--- config.mk ---
export PLATFORM = asap7
export DESIGN_NAME = vga_frame_reader_flat
export DESIGN_NICKNAME = d
export VERILOG_FILES = /design/src/rtl/vga_frame_reader_if.sv /design/src/rtl/vga_frame_reader.sv /design/src/flat_wrapper.sv
export SDC_FILE = /design/constraint.sdc
export NUM_CORES = 1
export LEC_CHECK = 0
export ABC_AREA = 0
export BUFFER_PORTS_ARGS = -buffer_cell BUFx2_ASAP7_75t_R
export CORE_ASPECT_RATIO = 0.9
export CORE_MARGIN = 0.75
export CORE_UTILIZATION = 62
export CORNER = TC
export CTS_CLUSTER_DIAMETER = 25
export DETAILED_ROUTE_END_ITERATION = 10
export PLACE_DENSITY = 0.84
export SETUP_SLACK_MARGIN = 5.0
export SLEW_MARGIN = 5
export SYNTH_ARGS = -nofsm -noshare
export SYNTH_HDL_FRONTEND = slang
export SYNTH_SLANG_ARGS = --single-unit
--- constraint.sdc ---
# times in ps, capacitances in fF
create_clock -name clk -period 655 [get_ports clk]
set_input_delay 98.25 -clock clk [delete_from_list [all_inputs] [get_ports clk]]
set_output_delay 98.25 -clock clk [all_outputs]
set_load 2 [all_outputs]
--- src/rtl/vga_frame_reader_if.sv ---
// Frame-buffer read port plus VGA connector pins for the display-side reader.
// The master is the reader; the slave is the frame-buffer and connector side.
interface vga_frame_reader_if;
   logic [16:0] addr_out;
   logic        regread;
   logic [15:0] data_in;
   logic [3:0]  VGA_R;
   logic [3:0]  VGA_G;
   logic [3:0]  VGA_B;
   logic        VGA_Hsync_n;
   logic        VGA_Vsync_n;
   logic        frame_start;

   modport master (
      output addr_out, regread,
      output VGA_R, VGA_G, VGA_B, VGA_Hsync_n, VGA_Vsync_n, frame_start,
      input  data_in
   );

   modport slave (
      input  addr_out, regread,
      input  VGA_R, VGA_G, VGA_B, VGA_Hsync_n, VGA_Vsync_n, frame_start,
      output data_in
   );
endinterface

--- src/rtl/vga_frame_reader.sv ---
// 640x480 VGA timing + frame-buffer readout; define SCALE2X_EN for 2x pixel doubling.
// Counter position reaches colour/sync pins 3 clocks later; free-running, no backpressure.
module vga_frame_reader #(
   parameter int IMG_W  = 160,
   parameter int IMG_H  = 120,
   parameter int H_VIS  = 640,
   parameter int H_FP   = 16,
   parameter int H_SYNC = 96,
   parameter int H_BP   = 48,
   parameter int V_VIS  = 480,
   parameter int V_FP   = 10,
   parameter int V_SYNC = 2,
   parameter int V_BP   = 33
) (
   input  logic               clk,
   input  logic               RESET,
   vga_frame_reader_if.master bus
);
   localparam int H_TOT = H_VIS + H_FP + H_SYNC + H_BP;
   localparam int V_TOT = V_VIS + V_FP + V_SYNC + V_BP;

   logic [16:0] w_col;
   logic        w_base_step;
   logic [9:0]  r_h_cnt;
   logic [9:0]  r_v_cnt;

`ifdef SCALE2X_EN
   localparam int SC = 1;
   // Each stored line serves two display lines, so advance the base after odd lines only.
   assign w_col       = 17'(r_h_cnt[9:1]);
   assign w_base_step = r_v_cnt[0];
`else
   localparam int SC = 0;
   assign w_col       = 17'(r_h_cnt);
   assign w_base_step = 1'b1;
`endif

   localparam logic [9:0]  C_H_LAST    = 10'(H_TOT - 1);
   localparam logic [9:0]  C_V_LAST    = 10'(V_TOT - 1);
   localparam logic [9:0]  C_H_VIS     = 10'(H_VIS);
   localparam logic [9:0]  C_V_VIS     = 10'(V_VIS);
   localparam logic [9:0]  C_IMG_H     = 10'(IMG_W << SC);
   localparam logic [9:0]  C_IMG_V     = 10'(IMG_H << SC);
   localparam logic [9:0]  C_HS_BEG    = 10'(H_VIS + H_FP);
   localparam logic [9:0]  C_HS_END    = 10'(H_VIS + H_FP + H_SYNC);
   localparam logic [9:0]  C_VS_BEG    = 10'(V_VIS + V_FP);
   localparam logic [9:0]  C_VS_END    = 10'(V_VIS + V_FP + V_SYNC);
   localparam logic [16:0] C_LINE_STEP = 17'(IMG_W);

   logic [16:0] r_line_base;
   logic        r_pix2, r_hs2, r_vs2, r_fs2;
   logic        r_pix3, r_hs3, r_vs3, r_fs3;
   logic        w_h_last, w_v_last, w_vis, w_img, w_hs, w_vs, w_fs;

   assign w_h_last = (r_h_cnt == C_H_LAST);
   assign w_v_last = (r_v_cnt == C_V_LAST);
   assign w_vis    = (r_h_cnt < C_H_VIS) && (r_v_cnt < C_V_VIS);
   assign w_img    = (r_h_cnt < C_IMG_H) && (r_v_cnt < C_IMG_V);
   // Sync flags are carried active-high through the pipe so a cleared pipe means "no pulse".
   assign w_hs     = (r_h_cnt >= C_HS_BEG) && (r_h_cnt < C_HS_END);
   assign w_vs     = (r_v_cnt >= C_VS_BEG) && (r_v_cnt < C_VS_END);
   assign w_fs     = (r_h_cnt == 10'd0) && (r_v_cnt == 10'd0);

   always_ff @(posedge clk) begin
      if (RESET) begin
         r_h_cnt         <= '0;
         r_v_cnt         <= '0;
         r_line_base     <= '0;
         r_pix2          <= 1'b0;
         r_hs2           <= 1'b0;
         r_vs2           <= 1'b0;
         r_fs2           <= 1'b0;
         r_pix3          <= 1'b0;
         r_hs3           <= 1'b0;
         r_vs3           <= 1'b0;
         r_fs3           <= 1'b0;
         bus.addr_out    <= '0;
         bus.regread     <= 1'b0;
         bus.VGA_R       <= '0;
         bus.VGA_G       <= '0;
         bus.VGA_B       <= '0;
         bus.VGA_Hsync_n <= 1'b1;
         bus.VGA_Vsync_n <= 1'b1;
         bus.frame_start <= 1'b0;
      end else begin
         if (w_h_last) begin
            r_h_cnt <= '0;
            if (w_v_last) begin
               r_v_cnt     <= '0;
               r_line_base <= '0;
            end else begin
               r_v_cnt <= r_v_cnt + 10'd1;
               if (w_base_step) r_line_base <= r_line_base + C_LINE_STEP;
            end
         end else begin
            r_h_cnt <= r_h_cnt + 10'd1;
         end

         if (w_img) bus.addr_out <= r_line_base + w_col;
         bus.regread <= w_img;
         r_pix2      <= w_vis && w_img;
         r_hs2       <= w_hs;
         r_vs2       <= w_vs;
         r_fs2       <= w_fs;

         r_pix3 <= r_pix2;
         r_hs3  <= r_hs2;
         r_vs3  <= r_vs2;
         r_fs3  <= r_fs2;

         bus.VGA_R       <= r_pix3 ? bus.data_in[15:12] : 4'd0;
         bus.VGA_G       <= r_pix3 ? bus.data_in[10:7]  : 4'd0;
         bus.VGA_B       <= r_pix3 ? bus.data_in[4:1]   : 4'd0;
         bus.VGA_Hsync_n <= !r_hs3;
         bus.VGA_Vsync_n <= !r_vs3;
         bus.frame_start <= r_fs3;
      end
   end
endmodule

--- src/flat_wrapper.sv ---
// flat-port wrapper written by rule: the top's interface ports become plain ports
module vga_frame_reader_flat 
#(
   parameter int IMG_W  = 160,
   parameter int IMG_H  = 120,
   parameter int H_VIS  = 640,
   parameter int H_FP   = 16,
   parameter int H_SYNC = 96,
   parameter int H_BP   = 48,
   parameter int V_VIS  = 480,
   parameter int V_FP   = 10,
   parameter int V_SYNC = 2,
   parameter int V_BP   = 33
)
  (clk, RESET, bus_addr_out, bus_regread, bus_VGA_R, bus_VGA_G, bus_VGA_B, bus_VGA_Hsync_n, bus_VGA_Vsync_n, bus_frame_start, bus_data_in);
  vga_frame_reader_if bus_i ();
  input  logic clk;
  input  logic RESET;
  output wire logic [$bits(bus_i.addr_out)-1:0] bus_addr_out;
  output wire logic [$bits(bus_i.regread)-1:0] bus_regread;
  output wire logic [$bits(bus_i.VGA_R)-1:0] bus_VGA_R;
  output wire logic [$bits(bus_i.VGA_G)-1:0] bus_VGA_G;
  output wire logic [$bits(bus_i.VGA_B)-1:0] bus_VGA_B;
  output wire logic [$bits(bus_i.VGA_Hsync_n)-1:0] bus_VGA_Hsync_n;
  output wire logic [$bits(bus_i.VGA_Vsync_n)-1:0] bus_VGA_Vsync_n;
  output wire logic [$bits(bus_i.frame_start)-1:0] bus_frame_start;
  input wire logic [$bits(bus_i.data_in)-1:0] bus_data_in;
  assign bus_addr_out = bus_i.addr_out;
  assign bus_regread = bus_i.regread;
  assign bus_VGA_R = bus_i.VGA_R;
  assign bus_VGA_G = bus_i.VGA_G;
  assign bus_VGA_B = bus_i.VGA_B;
  assign bus_VGA_Hsync_n = bus_i.VGA_Hsync_n;
  assign bus_VGA_Vsync_n = bus_i.VGA_Vsync_n;
  assign bus_frame_start = bus_i.frame_start;
  assign bus_i.data_in = bus_data_in;
  vga_frame_reader #(.IMG_W(IMG_W), .IMG_H(IMG_H), .H_VIS(H_VIS), .H_FP(H_FP), .H_SYNC(H_SYNC), .H_BP(H_BP), .V_VIS(V_VIS), .V_FP(V_FP), .V_SYNC(V_SYNC), .V_BP(V_BP)) u_core (.clk(clk), .RESET(RESET), .bus(bus_i));
endmodule
==> results of run 1 <==
power by group:
part	switching [uW]	internal (uW)	total [uW]	leakage (uW)
Sequential	1.35	131	132	0.0158
Clock	54.8	35.3	90.1	0.00213
Combinational	4.78	4.76	9.57	0.0317
Total	60.9	171	232	0.0496
sequential cells by signal, indices dropped and copies added (netlist names), 4 cells and up:
signal	flops
u_core.bus.VGA_B	4
u_core.bus.VGA_G	4
u_core.bus.VGA_R	4
u_core.bus.addr_out	17
u_core.r_h_cnt	10
u_core.r_line_base	12
u_core.r_v_cnt	10
cell families after synthesis:
family,after synthesis
AO/OA/AOI/OAI,46
buffers and inverters,72
AND/OR/NAND/NOR,154
XOR/XNOR,17
adder cells (fa/ha/maj),1
flip-flops,72
through the flow:
step / setup slack [ps] / total power, uW
after floorplan: 321 / 146
after global placement: 253 / 148
after detailed placement: 250 / 148
after CTS: 245 / 233
after global routing: 230 / 238
final: 245 / 232
worst paths after layout:
path	startpoint	end	slack [ps]	depth (start not counted)
min	u_core.r_vs2$_SDFF_PP0_	u_core.r_vs3$_SDFF_PP0_	41	1
min reg2reg	u_core.r_vs2$_SDFF_PP0_	u_core.r_vs3$_SDFF_PP0_	41	1
max reg2reg	u_core.r_h_cnt[0]$_SDFF_PP0_	u_core.r_v_cnt[4]$_SDFFE_PP0P_	245	5
max	u_core.r_h_cnt[0]$_SDFF_PP0_	u_core.r_v_cnt[4]$_SDFFE_PP0P_	245	5
layout make-up:
| class | instances | share of cell area |
|---|---|---|
| inverters | 47 | 0.0384 |
| well taps | 60 | 0.0327 |
| flip-flops and latches | 72 | 0.392 |
| clock buffers | 10 | 0.0204 |
| multi-input cells | 218 | 0.426 |
| clock inverters | 6 | 0.0275 |
| repair buffers | 46 | 0.0627 |
cell usage in the layout, fill, tap and decap left out, types with 3 or more instances in the layout:
cell          count
DFFHQNx1         72
INVx1            47
OA211x2          12
OAI22x1           3
AND5x1            5
NAND2x1          26
OR4x1            10
AND4x1            9
XNOR2x2           8
AND3x1           24
AND2x2           26
OR3x1            18
OR5x1             6
OR2x2            11
XOR2x2            9
AO21x1            4
AOI211x1          7
BUFx2            55
OAI21x1           8
AO32x1            3
NOR2x1           17
OA21x2            6
CKINVDCx5p33      4
routing by layer:
layer | wire [um] | share of wire | vias up | track usage
M7 | 0 | 0 | - | 0
M6 | 0 | 0 | 0 | 0
M5 | 19 | 0.026 | 0 | 0.0246
M4 | 77 | 0.11 | 32 | 0.0337
M3 | 354 | 0.49 | 193 | 0.173
M2 | 274 | 0.38 | 1643 | 0.209
M1 | - | - | 1275 | -
==> results.json, run 1 <==
{
  "grt_pass1_vias": 2832,
  "vdd_drop_max_mv": 1.86,
  "worstSetupStartpointType": "flip-flop",
  "crit_arrival_ps": 464,
  "rsz0062_at_grt": "no",
  "dpl.cell_count": 443,
  "slew_violations": 0,
  "tritoncts": "built",
  "dr.pass1.iters": 4,
  "drive_above_1_share": 0.341,
  "layoutNonFillerInstCount": 459,
  "placed_cell_area_um2": 50.9,
  "cp_slowest_cell": "OR5x1",
  "ys_warn_count": 1,
  "yosysMostFrequentCell": "DFFHQNx1",
  "cp_cell_sequence": "OR5x1, OR5x1, OR5x1, XOR2x2, AND2x2",
  "hp-class": "flip-flop to flip-flop",
  "setup_violations": 0,
  "critPathBufInv": 0,
  "max_slew_margin": 0.337,
  "cts.repair.resized": 0,
  "hold_buffers": 0,
  "synthFlopType": "DFFHQNx1",
  "synth_top_area_frac": 0.439,
  "path_class": "flip-flop to flip-flop",
  "gp_congestion": 0.526,
  "synth.cells.most_frequent": "DFFHQNx1 (72), INVx1 (47), AND2x2 (26), NAND2x1 (26), AND3x1 (24)",
  "final_core_util": 0.715,
  "syn_avg_cell_area_um2": 0.132,
  "yosys.area.top_type": "DFFHQNx1",
  "slowest_delay_ps": 123,
  "critPathRequiredTime_ps": 708,
  "cts-root-buf": "BUFx2",
  "die-area_um2": 106,
  "synthToLayoutAreaGrowth_pct": 11.9,
  "boundaryPins": 51,
  "syn-cell-area_um2": 47.8,
  "fin_nets": 412,
  "crit_top_cell": "OR5x1",
  "layout.area.seq_um2": 21.0,
  "numCtsBuffers": 9,
  "grt_max_degree": 34,
  "whs_ps": 40.8,
  "fp-row-count": 30,
  "drc": 0,
  "fin_crit_ps": 410,
  "post_cts.repair.setup_buffers": 0,
  "crit_family": "simple AND/OR/NAND/NOR gates",
  "clock-sinks": 72,
  "synth_fp_nets": 380,
  "htreeDepth": 3,
  "ys_top_cells_by_area": "DFFHQNx1 (44%), AND2x2 (4.8%), NAND2x1 (4.8%), AND3x1 (4.4%), INVx1 (4.3%)",
  "finalHoldViolCount": 0,
  "drt-initial-drc-count": 114,
  "synth_xor_area_frac": 0.0570,
  "setup_tns_ps": 0,
  "cap_violations": 0,
  "nFillCells": 344,
  "die_width_um": 10.8,
  "p_leak_uw": 0.0496,
  "antenna_cells": 0,
  "die_h_um": 9.83,
  "antenna_left": 0,
  "status": "completed",
  "period_share": 0.626,
  "synth_compound_area_frac": 0.121,
  "core-area_um2": 74.8,
  "dpl.hpwl_um": 507,
  "async_flop_share": 0,
  "tightest_slew_ps": 212,
  "cp_max_fo": 25,
  "vias_per_cell": 6.85,
  "synthAdderAreaFrac": 0.00274,
  "wl_per_cell_um": 1.58,
  "num_vias": 3143,
  "gr-total-overflow": 0,
  "io_buffer_count": 46,
  "clock.fmax_mhz": 2440,
  "path_clk_slew_ps": 42,
  "ys_seq_area_frac": 0.439,
  "start_util": 0.639,
  "multi_input_area_um2": 22.8,
  "yosys.area_share.simple": 0.296,
  "synth-seq-cells": 72,
  "clkLatencyLatePin_ps": 67,
  "final_design_area_no_fill_um2": 53.5,
  "clock_path_buffers": 2,
  "fin_skew_ps": 7.37,
  "synth_comb_area_leader": "simple AND/OR/NAND/NOR gates",
  "drt_wl_total_um": 726,
  "ys_types": 30,
  "p_per_area_nw_per_um2": 4330,
  "crit_path_end_kind": "flip-flop",
  "grt.total_usage": 0.0898,
  "grt_pass1_wl_um": 1240,
  "synthCells": 362
}
Note: power is estimated with default switching activity, not from simulation.
==> run 2, diff against run 1 <==
--- a/config.mk
+++ b/config.mk
@@ -9,11 +9,11 @@
 export BUFFER_PORTS_ARGS = -buffer_cell BUFx2_ASAP7_75t_R
 export CORE_ASPECT_RATIO = 0.9
 export CORE_MARGIN = 0.75
-export CORE_UTILIZATION = 62
+export CORE_UTILIZATION = 52
 export CORNER = TC
 export CTS_CLUSTER_DIAMETER = 25
 export DETAILED_ROUTE_END_ITERATION = 10
-export PLACE_DENSITY = 0.84
+export PLACE_DENSITY = 0.76
 export SETUP_SLACK_MARGIN = 5.0
 export SLEW_MARGIN = 5
 export SYNTH_ARGS = -nofsm -noshare
==> constraint.sdc (replaced) <==
# times in ps, capacitances in fF
create_clock -name clk -period 350 [get_ports clk]
set_input_delay 52.5 -clock clk [delete_from_list [all_inputs] [get_ports clk]]
set_output_delay 52.5 -clock clk [all_outputs]
set_load 2 [all_outputs]
==> run 2 against run 1 <==
Net effect: worst hold slack worse by 35 ps; non-clock buffer count up 31; first-iteration DRC count down 20%; sequential power up 86%; global-route usage down 0.75 points; power up 91%; clock power up 93%; count of clock-buffer cells in the layout up 1; routed wire length up 9.5%; clock skew down 0.89 ps; core utilization down 9.6 points; largest power group unchanged; sequential share of layout area down 1.6 points.
==> results.json, run 2 (synthesized netlist as in run 1, its figures left out) <==
{
  "fin_crit_ps": 321,
  "cts-root-buf": "BUFx2",
  "top_register": "u_core.bus.addr_out",
  "path_class": "flip-flop to flip-flop",
  "layout.area.seq_um2": 21.0,
  "dpl.cell_count": 468,
  "layout_commonest_cell": "DFFHQNx1",
  "setup_violations": 0,
  "slew_violations": 0,
  "dr.pass1.iters": 2,
  "dpl.hpwl_um": 561,
  "p_per_area_nw_per_um2": 7960,
  "core-area_um2": 90.0,
  "worstSetupStartpointType": "flip-flop",
  "hold_start": "RESET",
  "r2r_start": "u_core.r_h_cnt[4]$_SDFF_PP0_",
  "crit_arrival_ps": 376,
  "die-area_um2": 123,
  "setup_tns_ps": 0,
  "clkLatencyLatePin_ps": 67,
  "drive_above_1_share": 0.388,
  "worst-r2r-cell-count": 6,
  "hp-class": "input pin to flip-flop",
  "cap_violations": 0,
  "crit_family": "simple AND/OR/NAND/NOR gates",
  "p_total_uw": 444,
  "grt_pass1_wl_um": 1320,
  "mostFrequentLayoutCells": "DFFHQNx1 (72), BUFx2 (67), INVx1 (47), NAND2x1 (26), AND2x2 (26)",
  "rrSetupSlack_ps": 29,
  "drc": 0,
  "die_h_um": 10.6,
  "tightest_slew_ps": 149,
  "antenna_cells": 0,
  "io_buffer_count": 46,
  "crit_top_cell": "OR5x1",
  "min_path_cells": 2,
  "num_vias": 3209,
  "cts.repair.resized": 0,
  "status": "completed",
  "tritoncts": "built",
  "clock-sinks": 72,
  "start_util": 0.532,
  "cp_cell_sequence": "OR5x1, OR5x1, BUFx3, OR5x1, XNOR2x2, AND2x2",
  "rsz0062_at_grt": "no",
  "max_slew_margin": 0.534,
  "gp_congestion": 0.535,
  "cp_slowest_cell": "DFFHQNx1",
  "p_comb_frac": 0.052,
  "critPathBufInv": 1,
  "gr-total-overflow": 0,
  "post_cts.repair.setup_buffers": 0,
  "drt_wl_total_um": 795,
  "clock_path_buffers": 2,
  "period_share": 0.918,
  "largestRegisters": "u_core.bus.addr_out: 17 flops, u_core.r_line_base: 12 flops",
  "internal_power_uw": 333,
  "hold_path_end": "u_core.bus.addr_out[9]$_SDFFE_PP0P_",
  "numCtsBuffers": 9,
  "grt_pass1_vias": 3005,
  "crit_path_end_kind": "flip-flop",
  "p_leak_uw": 0.0544,
  "layoutNonFillerInstCount": 496,
  "multi_input_area_um2": 22.8,
  "boundaryPins": 51,
  "slowest_delay_ps": 60,
  "clock.fmax_mhz": 3110,
  "synthToLayoutAreaGrowth_pct": 16.6,
  "power_frac_clock": 0.393,
  "antenna_left": 0,
  "drt-initial-drc-count": 91,
  "finalHoldViolCount": 0,
  "grt_max_degree": 23,
  "wl_per_cell_um": 1.60,
  "fp-row-count": 33,
  "nFillCells": 448,
  "die_width_um": 11.6,
  "fin_skew_ps": 6.48,
  "fin_nets": 443,
  "path_clk_slew_ps": 42,
  "grt.total_usage": 0.0824,
  "vias_per_cell": 6.47,
  "vdd_drop_max_mv": 3.58,
  "p_seq_frac": 0.555,
  "htreeDepth": 3,
  "largest_reg_flops": 17,
  "cp_max_fo": 13,
  "rr_endpoint": "u_core.r_line_base[15]$_SDFFE_PP0P_",
  "swShare": 0.251,
  "p_switching_uw": 111,
  "critPathRequiredTime_ps": 405
}
## run 2: power groups by stage
| stage | registers (uW) | clock network, uW | logic [uW] |
|---|---|---|---|
| floorplan | 258 | 0 | 14.2 |
| global placement | 258 | 0 | 20.8 |
| detailed placement | 258 | 0 | 21.1 |
| CTS | 246 | 176 | 23.4 |
| global route | 246 | 185 | 24.6 |
| finish | 246 | 174 | 23.3 |
## run 2: worst max path at each step
stage / from / endpoint / slack, ps / depth (start not counted)
6_report: u_core.r_h_cnt[4]$_SDFF_PP0_ / u_core.r_line_base[15]$_SDFFE_PP0P_ / 29 / 6
5_1_grt: u_core.r_h_cnt[4]$_SDFF_PP0_ / u_core.r_line_base[15]$_SDFFE_PP0P_ / 21 / 6
4_1_cts: u_core.r_h_cnt[4]$_SDFF_PP0_ / u_core.r_line_base[15]$_SDFFE_PP0P_ / 29 / 6
3_5_place_dp: u_core.r_h_cnt[4]$_SDFF_PP0_ / u_core.r_line_base[15]$_SDFFE_PP0P_ / 32 / 6
3_3_place_gp: u_core.r_h_cnt[4]$_SDFF_PP0_ / u_core.r_line_base[15]$_SDFFE_PP0P_ / 36 / 6
2_1_floorplan: u_core.r_h_cnt[1]$_SDFF_PP0_ / u_core.r_line_base[13]$_SDFFE_PP0P_ / 16 / 7
## run 2: per-stage QoR
| step | utilization | cell area [um^2] | setup WS [ps] | hold slack, ps |
|---|---|---|---|---|
| 6_report | 0.620 | 55.8 | 28.6 | 5.92 |
| 3_5_place_dp | 0.587 | 52.8 | 32.1 | 49.1 |
| 3_3_place_gp | 0.587 | 52.8 | 35.7 | 48.9 |
| 2_1_floorplan | - | 47.8 | 15.6 | 48.9 |
| 4_1_cts | 0.620 | 55.8 | 29.1 | 6.64 |
| 5_1_grt | 0.620 | 55.8 | 20.5 | 4.73 |
## run 2: cell type report
class | instances | share of cell area
timing repair buffer | 77 | 0.107
clock buffer | 11 | 0.0233
inverter | 47 | 0.0369
clock inverter | 5 | 0.0133
tap | 66 | 0.0345
sequential | 72 | 0.377
multi-input combinational | 218 | 0.409
## run 2: metal layers
layer | track usage | wire length (um) | share of wire
M7 | 0 | 0 | 0
M6 | 0 | 0 | 0
M5 | 0.0261 | 24 | 0.030
M4 | 0.0305 | 75 | 0.094
M3 | 0.160 | 373 | 0.47
M2 | 0.187 | 322 | 0.41
## run 2: what timing repair did
item	in CTS	in global routing
hold buffers	12	0
setup endpoints to repair	0	0
hold endpoints to repair	12	0
